==> src/rtl/os_array_pkg.sv <==
// Shared definitions for the output-stationary MAC array: default geometry
// and the operand feeder state encoding.
package os_array_pkg;

    localparam int DEF_WIDTH = 8;
    localparam int DEF_ROWS  = 4;
    localparam int DEF_COLS  = 4;
    localparam int DEF_KW    = 16;

    typedef enum logic [1:0] {
        IDLE   = 2'd0,
        CLEAR  = 2'd1,
        STREAM = 2'd2,
        DRAIN  = 2'd3
    } state_t;

endpackage

==> src/rtl/skew_line.sv <==
// DEPTH-stage shift register used to stagger one operand lane so that
// lane k arrives at the array edge k cycles after lane 0.
module skew_line #(
    parameter int WIDTH = 8,
    parameter int DEPTH = 1
) (
    input  logic             clk,
    input  logic             rst_n,
    input  logic [WIDTH-1:0] d,
    output logic [WIDTH-1:0] q
);

    logic [WIDTH-1:0] stage [DEPTH];

    always_ff @(posedge clk or negedge rst_n) begin
        if (!rst_n) begin
            for (int s = 0; s < DEPTH; s++) begin
                stage[s] <= '0;
            end
        end else begin
            stage[0] <= d;
            for (int s = 1; s < DEPTH; s++) begin
                stage[s] <= stage[s-1];
            end
        end
    end

    assign q = stage[DEPTH-1];

endmodule

==> src/rtl/os_array_feeder.sv <==
// Operand feeder for the output-stationary systolic array: accepts A-column /
// B-row beats, skews them onto the west/north edges, owns clc and done.
module os_array_feeder
    import os_array_pkg::*;
#(
    parameter int WIDTH = DEF_WIDTH,
    parameter int ROWS  = DEF_ROWS,
    parameter int COLS  = DEF_COLS,
    parameter int KW    = DEF_KW
) (
    input  logic                 clk,
    input  logic                 rst_n,
    input  logic                 start,
    input  logic [KW-1:0]        k_len,
    input  logic                 in_valid,
    output logic                 in_ready,
    input  logic [ROWS*WIDTH-1:0] in_a,
    input  logic [COLS*WIDTH-1:0] in_b,
    output logic [ROWS*WIDTH-1:0] a_edge,
    output logic [COLS*WIDTH-1:0] b_edge,
    output logic                 clc,
    output logic                 busy,
    output logic                 done
);

    // Handshake: a beat transfers on a rising edge where in_valid && in_ready;
    // in_ready depends only on state, never on in_valid.

    localparam int DRAIN_CYCLES = ROWS + COLS;
    localparam int DW           = $clog2(DRAIN_CYCLES + 1);
    localparam logic [DW-1:0] DRAIN_LAST = DW'(DRAIN_CYCLES - 1);

    state_t state;
    state_t state_next;
    logic   done_next;

    logic [KW-1:0] k_len_q;
    logic [KW-1:0] beat_cnt;
    logic [DW-1:0] drain_cnt;
    logic          accept;
    logic          last_beat;

    logic [ROWS*WIDTH-1:0] a_hold;
    logic [COLS*WIDTH-1:0] b_hold;

    assign accept    = (state == STREAM) && in_valid;
    assign last_beat = accept && ((beat_cnt + KW'(1)) == k_len_q);

    assign in_ready = (state == STREAM);
    assign clc      = (state == CLEAR);
    assign busy     = (state != IDLE);

    always_comb begin
        state_next = state;
        done_next  = 1'b0;
        unique case (state)
            IDLE: begin
                if (start) state_next = CLEAR;
            end
            CLEAR: begin
                // A zero-length tile skips streaming but still waits out the drain.
                state_next = (k_len_q == '0) ? DRAIN : STREAM;
            end
            STREAM: begin
                if (last_beat) state_next = DRAIN;
            end
            DRAIN: begin
                if (drain_cnt == DRAIN_LAST) begin
                    state_next = IDLE;
                    done_next  = 1'b1;
                end
            end
            default: state_next = IDLE;
        endcase
    end

    always_ff @(posedge clk or negedge rst_n) begin
        if (!rst_n) begin
            state     <= IDLE;
            done      <= 1'b0;
            k_len_q   <= '0;
            beat_cnt  <= '0;
            drain_cnt <= '0;
        end else begin
            state <= state_next;
            done  <= done_next;
            if (state == IDLE && start) begin
                k_len_q <= k_len;
            end
            if (state == CLEAR) begin
                beat_cnt <= '0;
            end else if (accept) begin
                beat_cnt <= beat_cnt + KW'(1);
            end
            drain_cnt <= (state == DRAIN) ? drain_cnt + DW'(1) : '0;
        end
    end

    // Bubble cycles load zeros so the array adds nothing while staying aligned.
    always_ff @(posedge clk or negedge rst_n) begin
        if (!rst_n) begin
            a_hold <= '0;
            b_hold <= '0;
        end else begin
            a_hold <= accept ? in_a : '0;
            b_hold <= accept ? in_b : '0;
        end
    end

    for (genvar i = 0; i < ROWS; i++) begin : g_a_lane
        skew_line #(
            .WIDTH(WIDTH),
            .DEPTH(1 + i)
        ) u_skew (
            .clk  (clk),
            .rst_n(rst_n),
            .d    (a_hold[i*WIDTH +: WIDTH]),
            .q    (a_edge[i*WIDTH +: WIDTH])
        );
    end

    for (genvar j = 0; j < COLS; j++) begin : g_b_lane
        skew_line #(
            .WIDTH(WIDTH),
            .DEPTH(1 + j)
        ) u_skew (
            .clk  (clk),
            .rst_n(rst_n),
            .d    (b_hold[j*WIDTH +: WIDTH]),
            .q    (b_edge[j*WIDTH +: WIDTH])
        );
    end

endmodule
==> config.mk <==
export PLATFORM = ihp-sg13g2
export DESIGN_NAME = os_array_feeder
export DESIGN_NICKNAME = d
export VERILOG_FILES = /design/src/rtl/os_array_pkg.sv /design/src/rtl/skew_line.sv /design/src/rtl/os_array_feeder.sv
export SDC_FILE = /design/constraint.sdc
export NUM_CORES = 1
export LEC_CHECK = 0
export BUFFER_PORTS_ARGS = -buffer_cell sg13g2_buf_4
export CAP_MARGIN = 20
export CORE_UTILIZATION = 40
export CTS_CLUSTER_SIZE = 5
export DETAILED_ROUTE_END_ITERATION = 10
export SYNTH_ARGS = -nofsm -noshare
export SYNTH_HDL_FRONTEND = slang
export SYNTH_SLANG_ARGS = --single-unit
==> constraint.sdc <==
create_clock -name clk -period 1.58 [get_ports clk]
set_input_delay 0.474 -clock clk [delete_from_list [all_inputs] [get_ports clk]]
set_output_delay 0.474 -clock clk [all_outputs]
set_load 0.02 [all_outputs]
==> key figures, run 1 <==
GRT
  – Number of global-route vias before repair: 5186
  – Pin count of the biggest net entering global routing: 9
  – First-pass GRT wire length: 38200 um
  – Initial antenna violation count: 0
  – GR Overflow Total: 0
  – GR Util All Layers: 0.0599

Cells and area
  – Area grow syn2layout: 31.7%
  – Post-route cell area: 21100 um2
  – Ant diodes: 0
  – Final Util: 0.537
  – Fin nets: 898
  – Fraction of layout cells with a size suffix above 1: 0.283

Power and ir drop
  – Clock power share: 0.392
  – Psw: 3090 uW
  – Flop pwr share: 0.538
  – Comb pwr share: 0.069
  – Worst VDD drop: 55600 uV
  – Total power: 19600 uW
  – Static Leakage: 1.34 uW
  – Pwr per Cell Area: 929 nW/um2
  – P_int: 16500 uW
  – Sw Ratio: 0.157

Synth
  – Distinct cells, synth: 27
  – Mapped Area: 16000 um2
  – Cells after synthesis: 585
  – Syn_nets: 669
  – Synth area leaders: dfrbpq_1, and2_1, buf_1
  – Flops & latches, synth: 263
  – Synthesis Warnings: 1
  – Area leader, netlist: dfrbpq_1
  – Sequential-to-total area share from yosys stat: 0.804
  – Mean Syn Cell Area: 27.4 um2
  – Synth top area share: 0.804

Die
  – Die W: 235 um
  – Starting Density: 0.408
  – DIE HEIGHT: 235 um
  – # rows: 52
  – Total Die Area: 55300 um2
  – Core Box Area: 39200 um2
  – Tap Cells: 0
  – I/O pin count: 152

Route
  – Wire per inst: 30.0 um
  – Metal4 routed WL: 709 um
  – Vias per cell: 5.90
  – Via count: 4818
  – Residual DRC: 0
  – Wl on Metal2: 14200 um
  – Metal3 Routed Length: 9510 um
  – DRT Pass-1 Iters: 4
  – Final Routed Wirelength: 24500 um
  – Final ANT Viol Nets: 0
  – DRT iter0 DRCs: 198

Timing
  – Worst Tran Pin Value: 0.324 ns
  – Unrepaired setup endpoints after global routing: false
  – Total negative slack: 0 ns
  – Max-fanout violation count: 0
  – Fin Hold WS: 0.188 ns
  – Fin crit period: 1.45 ns
  – Fmax: 687 MHz
  – Final Cycle Share: 0.921
  – Final Max Slew Viols: 0
  – Relative slew slack: 0.871
  – Hold Fails Final Rpt: 0
  – Clk_skew: 0.0156 ns
  – Final setup vio count: 0

Critical path
  – Worst-path maximum fanout: 7
  – CP endpoint kind: flip-flop
  – Startpoint Class: flip-flop
  – CP Data Required Time: 1.77 ns
  – Arrival time at the worst endpoint: 1.64 ns
  – WS Path Type: reg -> reg

Place
  – Area after DPL: 18300 um2
  – GP Congestion: 0.496
  – HPWL after DPL: 17800 um
  – Port Buffers: 151

Clock network
  – CTS tree: done
  – Post-CTS setup buffers: 0
  – Num Clock Sinks: 263
  – Clock tree buffer depth: 3
  – Cts repair resizes: 0
  – CTS clock-pin slew for the worst setup and hold paths: 0.02 ns
  – Root Buffer: buf_8
  – CTS H-tree depth: 3
  – Post-CTS Hold Buffers: 0
  – CTS Buf Count: 62
  – Skew-Pair Late Insertion Delay: 0.32 ns

Status
  – Status: complete, no violations

Run
  – Max_cap viols: 0

Hold path
  – Hold Path Class: reg -> reg
==> final cells by class <==
class	count	area, um2
clock inverter	1	7.26
inverter	7	38.1
clock buffer	65	2750
fill	1917	18200
sequential	263	12900
timing repair buffer	230	2810
multi-input combinational	250	2600
==> synthesized netlist by cell type (all sizes together) <==
cell / instances
xor2: 9
o21ai: 26
a221oi: 3
a21o: 8
inv: 7
nor2: 19
and4: 2
nand2: 16
a22oi: 1
and3: 1
nand3b: 4
nand3: 14
mux2: 19
a21oi: 13
dfrbpq: 263
nor2b: 5
or3: 1
nand4: 9
buf: 65
or2: 1
nor4: 7
nor3: 7
and2: 72
xnor2: 10
nand2b: 3
==> cells by family after synthesis <==
family,synth area share
compound gates,0.0318
xor+xnor,0.0172
buf+inv,0.0332
flops,0.804
mux,0.0215
simple gates,0.0918
==> layer usage <==
layer,GRT usage,part of all wire,up-vias
Metal1,-,-,2593
Metal2,0.163,0.58,2109
Metal3,0.0845,0.39,114
Metal4,0.000157,0.029,2
Metal5,0,0.00029,-
==> metrics by stage <==
step | instances | setup slack, ns
after floorplan | 585 | 0.212
after global placement | 749 | 0.239
after detailed placement | 750 | 0.158
after CTS | 816 | 0.148
after global routing | 816 | 0.0216
final | 816 | 0.125
==> cell usage in the layout (no fill, tap or decap) <==
cell type	count
a21o_1	8
buf_16	56
nand2b_1	3
nand4_1	9
nor2_1	19
nor4_1	6
buf_4	153
o21ai_1	26
and4_1	2
and2_1	72
a221oi_1	3
buf_1	66
inv_1	7
nor2b_1	5
nor3_1	7
and3_1	1
nand3_1	14
or3_1	1
dfrbpq_1	263
buf_8	10
buf_2	10
or2_1	1
xor2_1	9
xnor2_1	10
nor4_2	1
a21oi_1	13
nand2_1	16
mux2_1	19
a22oi_1	1
inv_2	1
nand3b_1	4
==> critical path, cell delays in order (launching register included) <==
cell	delay (ns)
dfrbpq_1	0.18
nand4_1	0.20
buf_1	0.19
nor4_1	0.21
xnor2_1	0.12
a221oi_1	0.13
nand4_1	0.17
o21ai_1	0.12
==> path summary, 6_finish.rpt <==
check	start	end	slack, ns	cells after the start
setup / recovery	beat_cnt[1]	state[0]	0.13	7
min in group asynchronous	rst_n	g_b_lane[2].u_skew.stage[22]	0.49	2
hold / removal	g_b_lane[3].u_skew.stage[16]	g_b_lane[3].u_skew.stage[8]	0.19	0
hold reg to reg	g_b_lane[3].u_skew.stage[16]	g_b_lane[3].u_skew.stage[8]	0.19	0
max in group asynchronous	rst_n	g_b_lane[0].u_skew.q[5]	0.60	5
setup reg to reg	beat_cnt[1]	state[0]	0.13	7
==> state kept, by name (all words and copies together), names as in the netlist <==
register	flops
g_a_lane.u_skew.stage	48
b_hold	32
g_b_lane.u_skew.stage	48
g_a_lane.u_skew.q	32
state	2
g_b_lane.u_skew.q	32
beat_cnt	16
done	1
k_len_q	16
a_hold	32
drain_cnt	4
==> power groups by stage <==
| stage | clock network (uW) | registers, uW | logic, uW |
|---|---|---|---|
| 6_report | 7690 | 10600 | 1360 |
| 5_1_grt | 8050 | 10600 | 1490 |
| 4_1_cts | 7780 | 10600 | 1380 |
| 3_5_place_dp | 0 | 10600 | 1360 |
| 3_3_place_gp | 0 | 10600 | 1330 |
| 2_1_floorplan | 0 | 10600 | 677 |
Power figures use the tool's default switching activity.
==> run 2: changes to the inputs <==
SYNTH_HIERARCHICAL = 1   (was not set)
==> key figures, run 2 <==
Status
  – Status: complete, no violations

Clock network
  – Post-CTS setup buffers: 0
  – CTS tree: done
  – CTS clock-pin slew for the worst setup and hold paths: 0.02 ns
  – Post-CTS Hold Buffers: 0
  – CTS H-tree depth: 3
  – CTS Buf Count: 62
  – Num Clock Sinks: 263
  – Clock tree buffer depth: 3
  – Root Buffer: buf_8
  – Cts repair resizes: 0
  – Skew-Pair Late Insertion Delay: 0.32 ns

Place
  – # placed instances: 761
  – GP Congestion: 0.543
  – HPWL after DPL: 17700 um
  – Port Buffers: 151

Route
  – Residual DRC: 0
  – Final ANT Viol Nets: 0
  – Via count: 4682
  – DRT Pass-1 Iters: 4
  – Wire per inst: 28.8 um
  – DRT iter0 DRCs: 197
  – Vias per cell: 5.66
  – Final Routed Wirelength: 23900 um

Die
  – I/O pin count: 152
  – Starting Density: 0.409
  – DIE HEIGHT: 235 um
  – Tap Cells: 0
  – Die W: 235 um
  – Total Die Area: 55400 um2
  – # rows: 52
  – Core Box Area: 39200 um2

GRT
  – Metal2 Use GR: 0.146
  – GR Overflow Total: 0
  – GR Util All Layers: 0.0576
  – Metal3 Track Usage GR: 0.0900
  – Initial antenna violation count: 0
  – Pin count of the biggest net entering global routing: 9
  – First-pass GRT wire length: 37000 um
  – Number of global-route vias before repair: 5170
  – Metal4 usage: 0
  – Grt peak-use layer: Metal2

Synth
  – Commonest cells post-synth: dfrbpq_1, and2_1, buf_1
  – Cells after synthesis: 590
  – Synth Flop Type: dfrbpq_1
  – Sequential-to-total area share from yosys stat: 0.802
  – Mapped Area: 16100 um2
  – Distinct cells, synth: 30
  – Area leader, netlist: dfrbpq_1
  – Syn_nets: 674
  – Flops & latches, synth: 263
  – Synthesis Warnings: 11
  – Count leader, synth: dfrbpq_1
  – Synth area leaders: dfrbpq_1, and2_1, buf_1
  – Mean Syn Cell Area: 27.2 um2
  – Synth top area share: 0.802

Timing
  – Hold Fails Final Rpt: 0
  – Total negative slack: 0 ns
  – Final Cycle Share: 0.930
  – Final Max Slew Viols: 0
  – Clk_skew: 0.00961 ns
  – Max-fanout violation count: 0
  – Unrepaired setup endpoints after global routing: false
  – Worst Tran Pin Value: 0.312 ns
  – Final setup vio count: 0
  – Fin crit period: 1.47 ns
  – Relative slew slack: 0.876
  – Fmax: 681 MHz

Cells and area
  – FILL cells: 1919
  – Commonest cells after routing, fill and taps aside: dfrbpq_1, buf_4, and2_1
  – Fraction of layout cells with a size suffix above 1: 0.290
  – Area grow syn2layout: 32.2%
  – Ant diodes: 0
  – Most common cell after layout, fill and taps aside: dfrbpq_1
  – Fin cells: 827
  – Fin nets: 909
  – Regs by FF count: g_a_lane.u_skew/stage x48, g_b_lane.u_skew/stage x48

Critical path
  – Cell-by-cell trace of the critical path: nand3_1 -> nor4_2 -> mux2_1 -> a221oi_1 -> a221oi_1 -> a21o_1
  – Startpoint Class: flip-flop
  – Critical path's slowest cell: nor4_2
  – Levels on crit path: 6
  – CP Data Required Time: 1.79 ns
  – CP endpoint kind: flip-flop
  – Crit-path most repeated cell: a221oi_1
  – WS Path Type: reg -> reg
  – Flop-to-flop setup slack: 0.11 ns
  – CP top delay family: simple AND/OR/NAND/NOR gates
  – Reg2Reg Depth: 6
  – Crit-path max cell delay: 0.29 ns
  – Crit path buf inv count: 0
  – Worst-path maximum fanout: 7
  – Arrival time at the worst endpoint: 1.68 ns

Power and ir drop
  – Static Leakage: 1.34 uW
  – Worst VDD drop: 11500 uV
  – Total power: 19600 uW
  – Pwr per Cell Area: 923 nW/um2

Hold path
  – Worst Hold Depth: 0
  – Hold Path Class: reg -> reg

Run
  – Max_cap viols: 0
[run 2: changes by cell type in the layout (fill, tap and decap cells not counted), moves of 4 or more]
cell,change
nor3_1,-4
buf_2,+5
xor2_1,-6
inv_1,+5
nor2_1,+8
a21oi_1,-4
[run 2: final timing paths]
path                                                end         from
setup reg to reg                               state[0]  beat_cnt[7]
setup / recovery                               state[0]  beat_cnt[7]
max in group asynchronous   g_a_lane[2].u_skew/stage[8]        rst_n
hold / removal             g_a_lane[3].u_skew/stage[24]   a_hold[24]
hold reg to reg            g_a_lane[3].u_skew/stage[24]   a_hold[24]
min in group asynchronous  g_a_lane[2].u_skew/stage[23]        rst_n
[run 2: per-layer routing]
metal / wire (um) / vias up / share of wire
Metal5: 0 / - / 0
Metal4: 337 / 0 / 0.014
Metal3: 10300 / 64 / 0.43
Metal2: 13300 / 2015 / 0.56
Metal1: - / 2603 / -
[run 2: kinds of logic after synthesis]
| group | after synthesis | synth area share |
|---|---|---|
| muxes | 22 | 0.0249 |
| buffers and inverters | 75 | 0.0340 |
| AOI/OAI and AO/OA | 43 | 0.0269 |
| DFF | 263 | 0.802 |
| and+or+nand+nor | 172 | 0.0985 |
| xor gates and xnor gates | 15 | 0.0136 |
[run 2: cell type report]
| cell class | count | area (um2) | share of cell area |
|---|---|---|---|
| inverters | 12 | 65.3 | 0.00308 |
| clock buffers | 65 | 2750 | 0.130 |
| flip-flops and latches | 263 | 12900 | 0.607 |
| multi-input cells | 252 | 2640 | 0.124 |
| clock inverters | 1 | 7.26 | 0.000342 |
| repair buffers | 234 | 2890 | 0.136 |
[run 2: power breakdown]
group | switching [uW] | internal [uW]
Combinational | 668 | 694
Sequential | 245 | 10300
Clock | 2160 | 5520
[run 2: worst register-to-register path, stage delays in order (launching register included)]
cell and delay [ns]:
dfrbpq_1 0.27, nand3_1 0.24, nor4_2 0.29, mux2_1 0.22, a221oi_1 0.13, a221oi_1 0.08, a21o_1 0.13
[run 2: metrics by stage]
step	hold WS (ns)	utilization	setup slack [ns]	instance area [um2]
floorplan	0.184	-	0.256	16100
global placement	0.184	0.470	0.139	18500
detailed placement	0.184	0.470	0.107	18500
CTS	0.170	0.541	0.0976	21200
global route	0.172	0.541	0.00421	21200
finish	0.184	0.541	0.111	21200
